### src/rtl/wb_rr_arbiter2.sv
// Round-robin arbiter sharing one pipelined Wishbone slave between two masters.
// One request in flight at a time, with a response timeout guarding against a dead slave.
module wb_rr_arbiter2 #(
  parameter int ADDR_W      = 32,
  parameter int DATA_W      = 32,
  parameter int TIMEOUT_CYC = 255,
  localparam int SEL_W      = DATA_W / 8
) (
  input  logic              clk_i,
  input  logic              rst_n_i,
  input  logic              m0_cyc_i,
  input  logic              m0_stb_i,
  input  logic              m0_we_i,
  input  logic [ADDR_W-1:0] m0_adr_i,
  input  logic [SEL_W-1:0]  m0_sel_i,
  input  logic [DATA_W-1:0] m0_dat_i,
  output logic [DATA_W-1:0] m0_dat_o,
  output logic              m0_ack_o,
  output logic              m0_err_o,
  output logic              m0_rty_o,
  output logic              m0_stall_o,
  input  logic              m1_cyc_i,
  input  logic              m1_stb_i,
  input  logic              m1_we_i,
  input  logic [ADDR_W-1:0] m1_adr_i,
  input  logic [SEL_W-1:0]  m1_sel_i,
  input  logic [DATA_W-1:0] m1_dat_i,
  output logic [DATA_W-1:0] m1_dat_o,
  output logic              m1_ack_o,
  output logic              m1_err_o,
  output logic              m1_rty_o,
  output logic              m1_stall_o,
  output logic              s_cyc_o,
  output logic              s_stb_o,
  output logic              s_we_o,
  output logic [ADDR_W-1:0] s_adr_o,
  output logic [SEL_W-1:0]  s_sel_o,
  output logic [DATA_W-1:0] s_dat_o,
  input  logic [DATA_W-1:0] s_dat_i,
  input  logic              s_ack_i,
  input  logic              s_err_i,
  input  logic              s_rty_i,
  input  logic              s_stall_i
);

  localparam int CNT_W = (TIMEOUT_CYC > 0) ? $clog2(TIMEOUT_CYC + 1) : 1;

  typedef enum logic [1:0] {
    ST_IDLE,
    ST_ISSUE,
    ST_WAIT
  } state_e;

  state_e            state_q, state_d;
  logic              owner_q, owner_d;
  logic              last_owner_q, last_owner_d;
  logic              we_q, we_d;
  logic [ADDR_W-1:0] adr_q, adr_d;
  logic [SEL_W-1:0]  sel_q, sel_d;
  logic [DATA_W-1:0] dat_q, dat_d;
  logic [CNT_W-1:0]  tmo_cnt_q, tmo_cnt_d;

  logic req0, req1;
  logic accept0, accept1;
  logic owner_cyc;
  logic tmo_hit;
  logic fwd_ack, fwd_err, fwd_rty;
  logic cyc, stb;

  assign req0      = m0_cyc_i & m0_stb_i;
  assign req1      = m1_cyc_i & m1_stb_i;
  assign owner_cyc = owner_q ? m1_cyc_i : m0_cyc_i;
  assign tmo_hit   = (TIMEOUT_CYC != 0) && (tmo_cnt_q == CNT_W'(TIMEOUT_CYC));

  always_comb begin
    state_d      = state_q;
    owner_d      = owner_q;
    last_owner_d = last_owner_q;
    we_d         = we_q;
    adr_d        = adr_q;
    sel_d        = sel_q;
    dat_d        = dat_q;
    tmo_cnt_d    = tmo_cnt_q;
    accept0      = 1'b0;
    accept1      = 1'b0;
    fwd_ack      = 1'b0;
    fwd_err      = 1'b0;
    fwd_rty      = 1'b0;
    cyc          = 1'b0;
    stb          = 1'b0;
    case (state_q)
      ST_IDLE: begin
        // On a tie the master that was not served last wins.
        if (req0 && (!req1 || last_owner_q)) begin
          accept0 = 1'b1;
        end else if (req1) begin
          accept1 = 1'b1;
        end
        if (accept0 || accept1) begin
          owner_d      = accept1;
          last_owner_d = accept1;
          we_d         = accept1 ? m1_we_i  : m0_we_i;
          adr_d        = accept1 ? m1_adr_i : m0_adr_i;
          sel_d        = accept1 ? m1_sel_i : m0_sel_i;
          dat_d        = accept1 ? m1_dat_i : m0_dat_i;
          tmo_cnt_d    = '0;
          state_d      = ST_ISSUE;
        end
      end
      ST_ISSUE, ST_WAIT: begin
        cyc = ~tmo_hit;
        stb = (state_q == ST_ISSUE) & ~tmo_hit;
        // Abort beats timeout beats slave response; a timeout cycle drops cyc itself.
        if (!owner_cyc) begin
          state_d = ST_IDLE;
        end else if (tmo_hit) begin
          fwd_err = 1'b1;
          state_d = ST_IDLE;
        end else if (s_err_i || s_rty_i || s_ack_i) begin
          fwd_err = s_err_i;
          fwd_rty = ~s_err_i & s_rty_i;
          fwd_ack = ~s_err_i & ~s_rty_i & s_ack_i;
          state_d = ST_IDLE;
        end else begin
          if (state_q == ST_ISSUE && !s_stall_i) begin
            state_d = ST_WAIT;
          end
          if (TIMEOUT_CYC != 0) begin
            tmo_cnt_d = tmo_cnt_q + CNT_W'(1);
          end
        end
      end
      default: state_d = ST_IDLE;
    endcase
  end

  always_ff @(posedge clk_i or negedge rst_n_i) begin
    if (!rst_n_i) begin
      state_q      <= ST_IDLE;
      owner_q      <= 1'b0;
      last_owner_q <= 1'b1;
      we_q         <= 1'b0;
      adr_q        <= '0;
      sel_q        <= '0;
      dat_q        <= '0;
      tmo_cnt_q    <= '0;
    end else begin
      state_q      <= state_d;
      owner_q      <= owner_d;
      last_owner_q <= last_owner_d;
      we_q         <= we_d;
      adr_q        <= adr_d;
      sel_q        <= sel_d;
      dat_q        <= dat_d;
      tmo_cnt_q    <= tmo_cnt_d;
    end
  end

  assign s_cyc_o    = cyc;
  assign s_stb_o    = stb;
  assign s_we_o     = we_q;
  assign s_adr_o    = adr_q;
  assign s_sel_o    = sel_q;
  assign s_dat_o    = dat_q;

  assign m0_dat_o   = s_dat_i;
  assign m1_dat_o   = s_dat_i;
  assign m0_ack_o   = fwd_ack & ~owner_q;
  assign m1_ack_o   = fwd_ack &  owner_q;
  assign m0_err_o   = fwd_err & ~owner_q;
  assign m1_err_o   = fwd_err &  owner_q;
  assign m0_rty_o   = fwd_rty & ~owner_q;
  assign m1_rty_o   = fwd_rty &  owner_q;
  assign m0_stall_o = ~accept0;
  assign m1_stall_o = ~accept1;

endmodule

### config.mk
export PLATFORM = asap7
export DESIGN_NAME = wb_rr_arbiter2
export DESIGN_NICKNAME = d
export VERILOG_FILES = /design/src/rtl/wb_rr_arbiter2.sv
export SDC_FILE = /design/constraint.sdc
export NUM_CORES = 1
export LEC_CHECK = 0
export BUFFER_PORTS_ARGS = -buffer_cell BUFx2_ASAP7_75t_R
export CAP_MARGIN = 20
export CORE_MARGIN = 2.5
export CORE_UTILIZATION = 40
export CORNER = TC
export DETAILED_ROUTE_END_ITERATION = 8
export GPL_TIMING_DRIVEN = 0
export PLACE_DENSITY = 0.8
export RECOVER_POWER = 50
export SLEW_MARGIN = 10
export SYNTH_ARGS = -nofsm -noshare
export SYNTH_HDL_FRONTEND = slang
export SYNTH_SLANG_ARGS = --single-unit
export TNS_END_PERCENT = 1
### constraint.sdc
# times in ps, capacitances in fF
create_clock -name clk_i -period 280 [get_ports clk_i]
set_clock_uncertainty 10 [all_clocks]
set_input_delay 28 -clock clk_i [delete_from_list [all_inputs] [get_ports clk_i]]
set_output_delay 28 -clock clk_i [all_outputs]
set_load 5 [all_outputs]
# Word level (Yosys, flattened, before mapping)
# Index checks and enable logic that the tools add are counted.
# totals
ff_bits	81
latchBits	0
ram_bits	0
mem_bits_ro	0
inputBits	180
output_inout_bits	143
wordCells	86
mem_count	0
# classes
add_sub_neg	1
n_mul	0
n_div	0
n_lt_le_gt_ge	0
n_eq_ne	8
n_shift	0
n_mux	37
bitwise	18
reduce_logical	14
# op_table
operator	n
$mux W32	2
$mux W8	4
$mux W1	23
$pmux W8 S2	1
$and A1 B1 Y1	12
$mux W2	5
$add A8 B1 Y8 const B	1
$eq A8 B8 Y1 const B	1
$ne A2 B2 Y1 const B	4
$not A1 Y1	6
$ne A5 B5 Y1 const B	1
$reduce_and A5 Y1	1
$logic_or A1 B1 Y1	4
$mux W4	1
$pmux W2 S2	1
$reduce_and A2 Y1	2
$eq A2 B1 Y1 const B	1
$eq A2 B2 Y1 const B	1
$logic_and A1 B1 Y1	2
$logic_not A1 Y1	2
$logic_not A2 Y1	1
$reduce_bool A2 Y1	1
$reduce_or A2 Y1	1

# Longest topological paths before layout
# Gate-level depths: netlist of the first run.
# depth
ltp_word	9
ltp_mapped	7
mapped_depth_nobuf	5

# Worst setup path before layout of the first run
# Ideal clock, no wire load.
# synth_path
path_kind	reg2reg
start	reg state_q[1]
end	reg tmo_cnt_q[6]
setup_time_ps	27.6
arrival_ps	264.1
required_ps	242.4
setup_slack_ps	-21.7
path_stages_with_launch	7
n_path_buf	1
period_less_slack_ps	301.7
cell_sequence	DFFASRHQNx1 XOR2x1 NAND2x2 OR4x2 BUFx6f OR3x1 AOI22x1
# synth_between
elab_chain_len	4
word_cells_on_any_way	11
cone_classes	6 x eq/ne; 1 x mux; 4 x reduce/logical
# synth_lines
item	line	rtl
from (decl)	54	state_e state_q, state_d;
from (signal assigned)	148	state_q <= state_d;
$eq A2 B1 Y1 / $eq A2 B2 Y1 (equally long branches)	91	case (state_q)
$reduce_or A2 Y1	91	
$ne A2 B2 Y1 (no source line) / $reduce_bool A2 Y1 (equally long branches)	--	
$reduce_and A5 Y1 (no source line)	--	
to (signal assigned)	155	tmo_cnt_q <= tmo_cnt_d;
to (decl)	61	logic [CNT_W-1:0] tmo_cnt_q, tmo_cnt_d;
# Parallel ways exist; a longest one is shown, timed or not.
# A chain may end at the register's enable or synchronous reset.

# Final worst setup path of the first run
# layout_path
start	reg tmo_cnt_q[5]
end	out m0_rty_o
# layout_between
elab_chain_len	5
# layout_lines
item	line	rtl
$eq A8 B8 Y1	73	assign tmo_hit = (TIMEOUT_CYC != 0) && (tmo_cnt_q == CNT_W'(TIMEOUT_CYC));
$mux W1	116	end else if (tmo_hit) begin
$mux W1	114	if (!owner_cyc) begin
$mux W1	91	
$and A1 B1 Y1	172	assign m0_rty_o = fwd_rty & ~owner_q;
to (decl)	20	output logic m0_rty_o,
# Every way passes these cells.

==> insert_results.sql, run 1 <==
INSERT INTO impl_metrics (metric_group, metric, value, unit) VALUES
('sta', 'whs', '5.26', 'ps'),
('pwr', 'internal-power', '0.000748', 'W'),
('cells_and_area', 'fillerInstances', '895', ''),
('critical_path', 'cpMaxStageDelayCell', 'DFFASRHQNx1', ''),
('routing', 'drt_wl_total', '2700', 'um'),
('routing', 'detail_route.drc_violations', '0', ''),
('pwr', 'static_leakage', '85.5', 'nW'),
('cells_and_area', 'most-common-layout-cells', '508 x BUFx2, 142 x INVx1, 81 x DFFASRHQNx1, 81 x TIEHIx1', ''),
('critical_path', 'max_fo_critical_path', '6', ''),
('cells_and_area', 'layout-drive-gt1-share', '57.5', '%'),
('sta', 'timing.final.ws_setup', '-60.7', 'ps'),
('place', 'routability_cong', '0.535', ''),
('sta', 'final.min_clock_period', '341', 'ps'),
('critical_path', 'cpMostUsedCell', 'AND2x2', ''),
('cells_and_area', 'antenna_cells_inserted', '0', ''),
('cells_and_area', 'postLayoutCoreUtil', '64.2', '%'),
('sta', 'finalSetupViolCount', '84', ''),
('pwr', 'net_switching_power', '0.000516', 'W'),
('synthesis', 'synth.top_cell.area_share', '42.1', '%'),
('pwr', 'power.share.combinational', '44.9', '%'),
('hold_path', 'worst_hold_path_type', 'in -> reg', ''),
('routing', 'count_of_nets_left_with_antenna_violations_after_detail_routing', '0', ''),
('synthesis', 'synth_cell_type_count', '24', ''),
('synthesis', 'synth.cell_area', '73.0', 'um2'),
('floorplan', 'floorplan.core_area', '178', 'um2'),
('critical_path', 'critical_path.endpoint_type', 'primary output', ''),
('synthesis', 'synth.top_cells.by_area', 'DFFASRHQNx1 42%, AOI21x1 12%, OA211x2 11%', ''),
('routing', 'drtPass1Iterations', '3', ''),
('synthesis', 'synth.yosys.seq_area_share', '42.1', '%'),
('synthesis', 'dominant_register_cell_in_the_synthesized_netlist', 'DFFASRHQNx1', ''),
('floorplan', 'die_w', '18.5', 'um'),
('clock_network', 'htreeDepth', '3', ''),
('clock_network', 'cts_root_buffer', 'BUFx4', ''),
('run_status', 'status', 'finished, violations left', ''),
('synthesis', 'yosys.area.top_type', 'DFFASRHQNx1', ''),
('global_route', 'largest_net_degree_at_the_start_of_global_routing', '37', ''),
('clock_network', 'clock_transition_at_the_registers_of_the_reported_paths', '25', 'ps'),
('floorplan', 'start_util', '41.0', '%'),
('critical_path', 'critPathBufInv', '1', ''),
('critical_path', 'worst-endpoint-arrival', '303', 'ps'),
('sta', 'post-route-period-util', '122', '%'),
('global_route', 'global_route.overflow_total', '0', ''),
('cells_and_area', 'register_area', '30.7', 'um2'),
('clock_network', 'worst_skew_pair.late_latency', '65', 'ps'),
('synthesis', 'compound_gate_fraction_of_synth_area', '26.4', '%'),
('cells_and_area', 'multi_input_area', '28.9', 'um2'),
('synthesis', 'synth-warning-count', '1', ''),
('synthesis', 'synth_simple_gate_area_share', '12.9', '%'),
('synthesis', 'postSynthRegisterBits', '81', ''),
('clock_network', 'cts_tree', 'done', ''),
('pwr', 'sw_frac_of_total', '40.8', '%'),
('cells_and_area', 'commonest_non_fill_non_tap_cell_in_the_layout', 'BUFx2', ''),
('cells_and_area', 'fin_cells', '1229', ''),
('sta', 'max_slew.worst_pin.slew', '173', 'ps'),
('floorplan', 'fp-row-count', '49', ''),
('critical_path', 'criticalPathCategory', 'reg -> out', ''),
('job', 'cap_viol_max_count', '0', ''),
('synthesis', 'synthArstFlopShare', '100', '%'),
('pwr', 'clock_power_share', '18.0', '%'),
('clock_network', 'cts_inserted_buffers', '9', ''),
('critical_path', 'r2r_slack', '-28', 'ps'),
('sta', 'timing.fmax', '2930', 'MHz'),
('routing', 'drtIter0Drc', '132', ''),
('sta', 'hold_viol_final', '0', ''),
('routing', 'via_total_after_detailed_routing', '7249', ''),
('run_status', 'violations', 'negative setup slack', ''),
('critical_path', 'critPathRequiredTime', '242', 'ps'),
('place', 'post-place-cells', '1063', ''),
('synthesis', 'adder_cell_area_share_of_the_yosys_netlist', '0', '%'),
('place', 'port_buffers', '290', ''),
('clock_network', 'clk_path_buf_depth', '2', '');
==> cells by family after synthesis <==
logic type | Yosys count
compound gates | 166
xor+xnor | 1
buf+inv | 239
flops | 81
other cells | 1
simple gates | 105
==> synthesized netlist by cell type, drive strengths merged, types with 5 or more instances <==
library cell,number
OA21,8
AND2,8
BUF,97
INV,142
OA211,69
AND3,5
AOI21,74
DFFASRHQN,81
NAND2,75
OAI21,9
OR2,5
==> sequential cells by signal (all words and copies together) (netlist names) <==
signal / flops
owner_q: 1
s_dat_o: 32
s_sel_o: 4
s_adr_o: 32
tmo_cnt_q: 8
s_we_o: 1
last_owner_q: 1
state_q: 2
==> area by class of cell <==
type,instances,area share (%)
Buffer,97,6.58
Clock buffer,13,1.38
Clock inverter,3,0.217
Inverter,142,5.44
Multi-Input combinational cell,272,25.3
Sequential cell,81,26.9
Tap cell,98,2.50
Tie cell,81,3.10
Timing Repair Buffer,442,28.6
==> worst min-delay path, cell delays in order <==
cell and delay, ps:
BUFx2 16, OR4x2 23, OR4x2 20, AOI21x1 9
==> per-stage QoR <==
step | worst slack, ps | TNS (ps) | area [um2]
finish | -60.7 | -1212 | 114
global route | -71.6 | -2085 | 114
CTS | -63.9 | -954 | 114
detailed placement | -33.6 | -1320 | 101
global placement | -32.3 | -1190 | 101
floorplan | -16.2 | -19.4 | 76.5
==> routing by layer <==
metal / routed length (um) / global-route usage [%]
M7: 0 / 0
M6: 0 / 0
M5: 285 / 5.86
M4: 428 / 6.12
M3: 1190 / 17.4
M2: 793 / 16.2
==> repair_timing <==
item / CTS / global route
gates resized for setup: 22 / 13
setup endpoints to repair: 84 / 89
setup buffers: 3 / 3
endpoints found under the hold margin: 152 / 0
pin swaps: 5 / 3
hold buffers: 144 / 0
==> power by group through the flow <==
stage,registers [W],clock network (W),logic (W)
2_1_floorplan,0.000471,0,0.000351
3_3_place_gp,0.000479,0,0.000519
3_5_place_dp,0.000480,0,0.000525
4_1_cts,0.000469,0.000231,0.000567
5_1_grt,0.000474,0.000241,0.000592
6_report,0.000469,0.000227,0.000567
==> path summary, 6_finish.rpt <==
path                         startpoint      endpoint  depth (start not counted)
setup / recovery           tmo_cnt_q[5]      m0_rty_o                          6
hold / removal                  s_ack_i  tmo_cnt_q[7]                          4
setup reg to reg             state_q[0]  tmo_cnt_q[6]                          6
hold reg to reg             s_dat_o[30]   s_dat_o[30]                          1
max in group asynchronous       rst_n_i  last_owner_q                          5
min in group asynchronous       rst_n_i   s_dat_o[25]                          5
No activity file was read; power rests on OpenSTA's default activity.
==> run 2: changes to the inputs <==
--- a/config.mk
+++ b/config.mk
@@ -8,11 +8,11 @@
 export BUFFER_PORTS_ARGS = -buffer_cell BUFx2_ASAP7_75t_R
 export CAP_MARGIN = 20
 export CORE_MARGIN = 2.5
-export CORE_UTILIZATION = 40
+export CORE_UTILIZATION = 42
 export CORNER = TC
 export DETAILED_ROUTE_END_ITERATION = 8
 export GPL_TIMING_DRIVEN = 0
-export PLACE_DENSITY = 0.8
+export PLACE_DENSITY = 0.83
 export RECOVER_POWER = 50
 export SLEW_MARGIN = 10
 export SYNTH_ARGS = -nofsm -noshare
==> insert_results.sql, run 2 (synthesis gave the netlist of run 1 again) <==
INSERT INTO impl_metrics (metric_group, metric, value, unit) VALUES
('run_status', 'status', 'finished, violations left', ''),
('run_status', 'violations', 'negative setup slack', ''),
('cells_and_area', 'commonest_non_fill_non_tap_cell_in_the_layout', 'BUFx2', ''),
('cells_and_area', 'area_growth', '56.1', '%'),
('clock_network', 'clk_path_buf_depth', '2', ''),
('critical_path', 'worst-endpoint-arrival', '307', 'ps'),
('place', 'hpwl', '2070', 'um'),
('critical_path', 'critPathRequiredTime', '242', 'ps'),
('critical_path', 'path_cells', 'OR4x2 -> OR2x2 -> AND2x2 -> AND3x1 -> AND2x2 -> BUFx6f', ''),
('routing', 'count_of_nets_left_with_antenna_violations_after_detail_routing', '0', ''),
('cells_and_area', 'finalNetCount', '1303', ''),
('routing', 'detail_route.vias_per_cell', '5.93', ''),
('place', 'port_buffers', '290', ''),
('routing', 'm4RoutedLength', '438', 'um'),
('pwr', 'share_seq_of_total_power', '37.4', '%'),
('pwr', 'power_per_cell_area', '11100', 'mW/mm2'),
('pwr', 'internal-power', '0.000753', 'W'),
('hold_path', 'worst_hold_startpoint', 's_ack_i', ''),
('global_route', 'grt_pass1_vias', '7073', ''),
('sta', 'post-route-period-util', '123', '%'),
('cells_and_area', 'fillerInstances', '849', ''),
('sta', 'timing.fmax', '2900', 'MHz'),
('sta', 'fin_tns_setup', '-713', 'ps'),
('clock_network', 'clock_transition_at_the_registers_of_the_reported_paths', '23', 'ps'),
('floorplan', 'floorplan.io_pins', '323', ''),
('floorplan', 'die_height', '18.2', 'um'),
('place', 'placed_area', '101', 'um2'),
('routing', 'drtPass1Iterations', '3', ''),
('routing', 'routedWlPerCell', '2.18', 'um'),
('hold_path', 'worst_hold_path_type', 'in -> reg', ''),
('floorplan', 'start_util', '42.9', '%'),
('pwr', 'static_leakage', '84.9', 'nW'),
('sta', 'whs', '6.76', 'ps'),
('critical_path', 'cpMostUsedCell', 'AND2x2', ''),
('global_route', 'globalRouteTotalUtil', '9.53', '%'),
('routing', 'routed-wl-m3', '1210', 'um'),
('hold_path', 'hold_path_end', 'tmo_cnt_q[7]', ''),
('pwr', 'power.total', '0.00126', 'W'),
('clock_network', 'cts_tree', 'done', ''),
('critical_path', 'worst_setup_path_start_kind', 'flip-flop', ''),
('global_route', 'grt_first_pass_wirelength', '3930', 'um'),
('sta', 'maxSlewHeadroom', '42.8', '%'),
('global_route', 'global_route.overflow_total', '0', ''),
('critical_path', 'cpMaxStageDelayCell', 'DFFASRHQNx1', ''),
('sta', 'timing.final.ws_setup', '-64.6', 'ps'),
('routing', 'drtIter0Drc', '134', ''),
('cells_and_area', 'layout-drive-gt1-share', '57.3', '%'),
('clock_network', 'cts_sinks', '81', ''),
('pwr', 'power.share.combinational', '44.6', '%'),
('critical_path', 'crit-reg2reg-launch', 'state_q[0]', ''),
('place', 'routability_cong', '0.541', ''),
('critical_path', 'r2r_slack', '-28', 'ps'),
('clock_network', 'htreeDepth', '3', ''),
('routing', 'via_total_after_detailed_routing', '7255', ''),
('sta', 'hold_viol_final', '0', ''),
('floorplan', 'fp-row-count', '48', ''),
('floorplan', 'floorplan.core_area', '170', 'um2'),
('sta', 'final-max-slew-violation-count', '0', ''),
('sta', 'finalSetupViolCount', '84', ''),
('global_route', 'largest_net_degree_at_the_start_of_global_routing', '39', ''),
('critical_path', 'critical_path.endpoint_type', 'primary output', ''),
('job', 'cap_viol_max_count', '0', ''),
('pwr', 'worst_ir_drop_vdd', '3100', 'uV'),
('pwr', 'clock_power_share', '18.1', '%'),
('critical_path', 'worst_path_largest_cell_delay', '77', 'ps'),
('clock_network', 'cts_root_buffer', 'BUFx4', ''),
('cells_and_area', 'most-common-layout-cells', '513 x BUFx2, 142 x INVx1, 81 x DFFASRHQNx1, 81 x TIEHIx1', ''),
('floorplan', 'die_w', '18.2', 'um'),
('critical_path', 'criticalPathCategory', 'reg -> out', ''),
('hold_path', 'holdPathStages', '4', ''),
('critical_path', 'reg2regPathDepth', '6', ''),
('routing', 'detail_route.drc_violations', '0', ''),
('pwr', 'sw_frac_of_total', '40.2', '%'),
('pwr', 'net_switching_power', '0.000507', 'W'),
('cells_and_area', 'finish.instance_area', '114', 'um2'),
('cells_and_area', 'antenna_cells_inserted', '0', ''),
('routing', 'post_route_m2_wirelength', '741', 'um'),
('clock_network', 'worst_skew_pair.late_latency', '63', 'ps'),
('sta', 'unrepaired_setup_endpoints_after_global_routing', 'yes', ''),
('floorplan', 'dieArea', '331', 'um2'),
('sta', 'final.min_clock_period', '345', 'ps'),
('critical_path', 'max_fo_critical_path', '5', ''),
('cells_and_area', 'postLayoutCoreUtil', '67.0', '%'),
('routing', 'drt_wl_total', '2670', 'um'),
('critical_path', 'worst_r2r_endpoint', 'tmo_cnt_q[6]', ''),
('sta', 'max_slew.worst_pin.slew', '183', 'ps'),
('clock_network', 'cts_inserted_buffers', '9', '');
==> run 2: what timing repair did <==
action	4_1_cts	5_1_grt
hold buffers	144	0
endpoints found under the setup margin	84	86
cloned	0	0
endpoints found under the hold margin	115	0
setup buffers	3	0
pin swaps	5	3
resized for setup	18	10
==> run 2: worst max path at each step <==
stage / start / endpoint / slack [ps]
CTS: tmo_cnt_q[1] / m1_rty_o / -64
global route: tmo_cnt_q[1] / m0_rty_o / -73
finish: tmo_cnt_q[1] / m0_rty_o / -65
detailed placement: state_q[1] / tmo_cnt_q[6] / -32
floorplan: state_q[1] / tmo_cnt_q[6] / -16
global placement: state_q[1] / tmo_cnt_q[6] / -33
==> run 2: worst max-delay path, delay by kind of cell, from the launching register on <==
kind / cells / cell delay (ps)
and+or+nand+nor: 5 / 145
DFF: 1 / 77
buffers and inverters: 1 / 19
==> run 2: metal layers <==
layer / global-route usage (%) / share of wire (%) / vias to the layer above
M5: 5.70 / 10 / 0
M2: 16.0 / 28 / 3609
M3: 19.0 / 45 / 668
M4: 6.37 / 16 / 201
M1: - / - / 2777
M6: 0 / 0 / 0
M7: 0 / 0 / -
==> run 2: area by class of cell <==
class / count / area (um2) / area share [%]
Timing Repair Buffer: 439 / 32.5 / 28.5
Sequential cell: 81 / 30.7 / 26.9
Multi-Input combinational cell: 272 / 28.9 / 25.3
Buffer: 97 / 7.48 / 6.56
Inverter: 142 / 6.21 / 5.45
Tie cell: 81 / 3.54 / 3.11
Tap cell: 96 / 2.80 / 2.46
Clock buffer: 14 / 1.75 / 1.54
Clock inverter: 1 / 0.0729 / 0.0640
==> run 2: power groups by stage <==
stage | Combinational, W | Clock (W) | Sequential [W]
detailed placement | 0.000526 | 0 | 0.000480
finish | 0.000562 | 0.000228 | 0.000471
global placement | 0.000518 | 0 | 0.000478
CTS | 0.000563 | 0.000232 | 0.000471
floorplan | 0.000351 | 0 | 0.000471
global route | 0.000586 | 0.000242 | 0.000476
==> run 2: metrics by stage <==
stage	instances	setup slack, ps
final	1223	-64.6
after floorplan	673	-16.2
after detailed placement	1061	-32.0
after global routing	1223	-72.8
after global placement	1059	-32.8
after CTS	1223	-63.7
==> run 3: changes to the inputs <==
--- a/config.mk
+++ b/config.mk
@@ -7,15 +7,16 @@
 export LEC_CHECK = 0
 export BUFFER_PORTS_ARGS = -buffer_cell BUFx2_ASAP7_75t_R
 export CAP_MARGIN = 20
+export CORE_ASPECT_RATIO = 0.8
 export CORE_MARGIN = 2.5
 export CORE_UTILIZATION = 42
 export CORNER = TC
 export DETAILED_ROUTE_END_ITERATION = 8
 export GPL_TIMING_DRIVEN = 0
-export PLACE_DENSITY = 0.83
+export PLACE_DENSITY_LB_ADDON = 0.2
 export RECOVER_POWER = 50
 export SLEW_MARGIN = 10
 export SYNTH_ARGS = -nofsm -noshare
 export SYNTH_HDL_FRONTEND = slang
 export SYNTH_SLANG_ARGS = --single-unit
-export TNS_END_PERCENT = 1
+export TNS_END_PERCENT = 50
==> insert_results.sql, run 3 (synthesis gave the netlist of run 1 again) <==
INSERT INTO impl_metrics (metric_group, metric, value, unit) VALUES
('sta', 'final-max-slew-violation-count', '0', ''),
('sta', 'timing.fmax', '3010', 'MHz'),
('sta', 'hold_viol_final', '0', ''),
('clock_network', 'htreeDepth', '3', ''),
('run_status', 'violations', 'negative setup slack', ''),
('routing', 'drt_wl_total', '2680', 'um'),
('routing', 'drtPass1Iterations', '4', ''),
('place', 'hpwl', '2060', 'um'),
('cells_and_area', 'finalNetCount', '1329', ''),
('global_route', 'largest_net_degree_at_the_start_of_global_routing', '40', ''),
('place', 'place_worst_setup_slack', '-31.9', 'ps'),
('sta', 'timing.final.ws_setup', '-52.4', 'ps'),
('global_route', 'grt_pass1_vias', '6971', ''),
('clock_network', 'worst_skew_pair.late_latency', '64', 'ps'),
('global_route', 'grt_first_pass_wirelength', '3890', 'um'),
('critical_path', 'critPathRequiredTime', '242', 'ps'),
('clock_network', 'clk_path_buf_depth', '2', ''),
('critical_path', 'criticalPathCategory', 'reg -> out', ''),
('pwr', 'power_per_cell_area', '11000', 'mW/mm2'),
('critical_path', 'reg2regPathDepth', '6', ''),
('critical_path', 'r2r_slack', '-0.7', 'ps'),
('routing', 'drtIter0Drc', '164', ''),
('sta', 'max_slew.worst_pin.slew', '180', 'ps'),
('critical_path', 'cpMaxStageDelayCell', 'DFFASRHQNx1', ''),
('critical_path', 'path_cells', 'OR4x2 -> OR2x2 -> AND2x4 -> AND3x1 -> AND2x2 -> BUFx6f', ''),
('floorplan', 'die_height', '16.8', 'um'),
('critical_path', 'timing.critical_path.depth', '6', ''),
('clock_network', 'clock_transition_at_the_registers_of_the_reported_paths', '25', 'ps'),
('cells_and_area', 'commonest_non_fill_non_tap_cell_in_the_layout', 'BUFx2', ''),
('sta', 'maxSlewHeadroom', '43.8', '%'),
('critical_path', 'critical_path.endpoint_type', 'primary output', ''),
('critical_path', 'worst_path_largest_cell_delay', '68', 'ps'),
('run_status', 'status', 'finished, violations left', ''),
('cells_and_area', 'most-common-layout-cells', '509 x BUFx2, 142 x INVx1, 81 x DFFASRHQNx1, 81 x TIEHIx1, 75 x AOI21x1', ''),
('cells_and_area', 'layout-drive-gt1-share', '58.5', '%'),
('routing', 'count_of_nets_left_with_antenna_violations_after_detail_routing', '0', ''),
('hold_path', 'holdPathStages', '5', ''),
('hold_path', 'worst_hold_path_type', 'in -> reg', ''),
('clock_network', 'cts_inserted_buffers', '9', ''),
('pwr', 'static_leakage', '89.9', 'nW'),
('sta', 'final.min_clock_period', '332', 'ps'),
('critical_path', 'worst_setup_path_start_kind', 'flip-flop', ''),
('cells_and_area', 'area_growth', '59.4', '%'),
('sta', 'unrepaired_setup_endpoints_after_global_routing', 'yes', ''),
('floorplan', 'start_util', '43.8', '%'),
('critical_path', 'critPathBufInv', '1', ''),
('routing', 'detail_route.vias_per_cell', '5.94', ''),
('sta', 'finalSetupViolCount', '9', ''),
('sta', 'post-route-period-util', '119', '%'),
('place', 'routability_cong', '0.530', ''),
('clock_network', 'cts_tree', 'done', ''),
('floorplan', 'dieArea', '332', 'um2'),
('floorplan', 'floorplan.io_pins', '323', ''),
('hold_path', 'hold_path_end', 's_adr_o[20]', ''),
('critical_path', 'max_fo_critical_path', '3', ''),
('pwr', 'worst_ir_drop_vdd', '4910', 'uV'),
('hold_path', 'worst_hold_startpoint', 'm1_adr_i[20]', ''),
('clock_network', 'cts_sinks', '81', ''),
('routing', 'via_total_after_detailed_routing', '7355', ''),
('floorplan', 'floorplan.core_area', '167', 'um2'),
('place', 'port_buffers', '290', ''),
('floorplan', 'fp-row-count', '42', ''),
('clock_network', 'cts_root_buffer', 'BUFx4', ''),
('place', 'placed_area', '101', 'um2'),
('job', 'cap_viol_max_count', '0', ''),
('cells_and_area', 'antenna_cells_inserted', '0', ''),
('critical_path', 'worst_r2r_endpoint', 'tmo_cnt_q[6]', ''),
('cells_and_area', 'finish.instance_area', '116', 'um2'),
('critical_path', 'worst-endpoint-arrival', '294', 'ps'),
('sta', 'fin_tns_setup', '-343', 'ps'),
('global_route', 'globalRouteTotalUtil', '9.39', '%'),
('critical_path', 'crit-reg2reg-launch', 'state_q[1]', ''),
('global_route', 'global_route.overflow_total', '0', ''),
('cells_and_area', 'fillerInstances', '907', ''),
('critical_path', 'crit_family', 'simple AND/OR/NAND/NOR gates', ''),
('routing', 'detail_route.drc_violations', '0', ''),
('routing', 'routedWlPerCell', '2.17', 'um'),
('floorplan', 'die_w', '19.7', 'um');
==> run 3: cell types whose count changed in the layout (fill, tap and decap cells not counted), sizes merged <==
cell	previous run	this run
BUF	550	576
AOI21	74	75
==> run 3: stage by stage <==
| step | std cells | utilization, % | hold WS [ps] | power, W |
|---|---|---|---|---|
| 6_report | 1238 | 69.9 | 6.33 | 0.00128 |
| 5_1_grt | 1238 | 69.9 | 3.31 | 0.00132 |
| 4_1_cts | 1226 | 69.4 | 1.44 | 0.00127 |
| 3_5_place_dp | 1049 | 60.6 | 15.8 | 0.00101 |
| 3_3_place_gp | 1047 | 60.1 | 44.5 | 0.000999 |
| 2_1_floorplan | 673 | - | -8.67 | 0.000822 |
==> run 3: worst reg2reg max path, delay by kind of cell, from the launching register on <==
kind                      cells  stage delay [ps]
DFF                           1               67
and+or+nand+nor               3               94
AOI/OAI and AO/OA             1               15
buffers and inverters         1               26
xor gates and xnor gates      1               49
==> run 3: layout make-up <==
| type | instances | area, um2 | area share [%] |
|---|---|---|---|
| Multi-Input combinational cell | 273 | 29.3 | 25.2 |
| Clock buffer | 15 | 1.69 | 1.45 |
| Tie cell | 81 | 3.54 | 3.04 |
| Buffer | 94 | 7.25 | 6.22 |
| Sequential cell | 81 | 30.7 | 26.4 |
| Tap cell | 84 | 2.45 | 2.10 |
| Inverter | 142 | 6.21 | 5.34 |
| Clock inverter | 1 | 0.0875 | 0.0751 |
| Timing Repair Buffer | 467 | 35.2 | 30.2 |
==> run 3: worst max path at each step <==
stage	start	endpoint	slack (ps)
2_1_floorplan	state_q[1]	tmo_cnt_q[6]	-16
3_3_place_gp	state_q[1]	tmo_cnt_q[6]	-30
3_5_place_dp	state_q[1]	tmo_cnt_q[6]	-32
4_1_cts	tmo_cnt_q[0]	m1_rty_o	-57
5_1_grt	tmo_cnt_q[3]	m0_rty_o	-62
6_report	tmo_cnt_q[3]	m0_rty_o	-52
==> run 3: power breakdown <==
group / internal [W] / switching, W
Combinational: 0.000252 / 0.000342
Clock: 0.000108 / 0.000111
Sequential: 0.000405 / 0.0000597
==> run 3: repair_timing <==
item                       in CTS  in global routing
pin swaps                      12                 10
hold endpoints to repair      152                  0
cloned                          2                  2
setup buffers                  16                 13
hold buffers                  144                  0
gates resized for setup        34                 17
setup endpoints to repair      84                 85
==> run 3: layer usage <==
metal / vias to the layer above / global-route usage (%) / wire length (um)
M1: 2832 / - / -
M4: 192 / 8.10 / 517
M7: - / 0 / 0
M3: 674 / 16.3 / 1080
M2: 3657 / 17.5 / 836
M6: 0 / 0 / 0
M5: 0 / 4.95 / 252
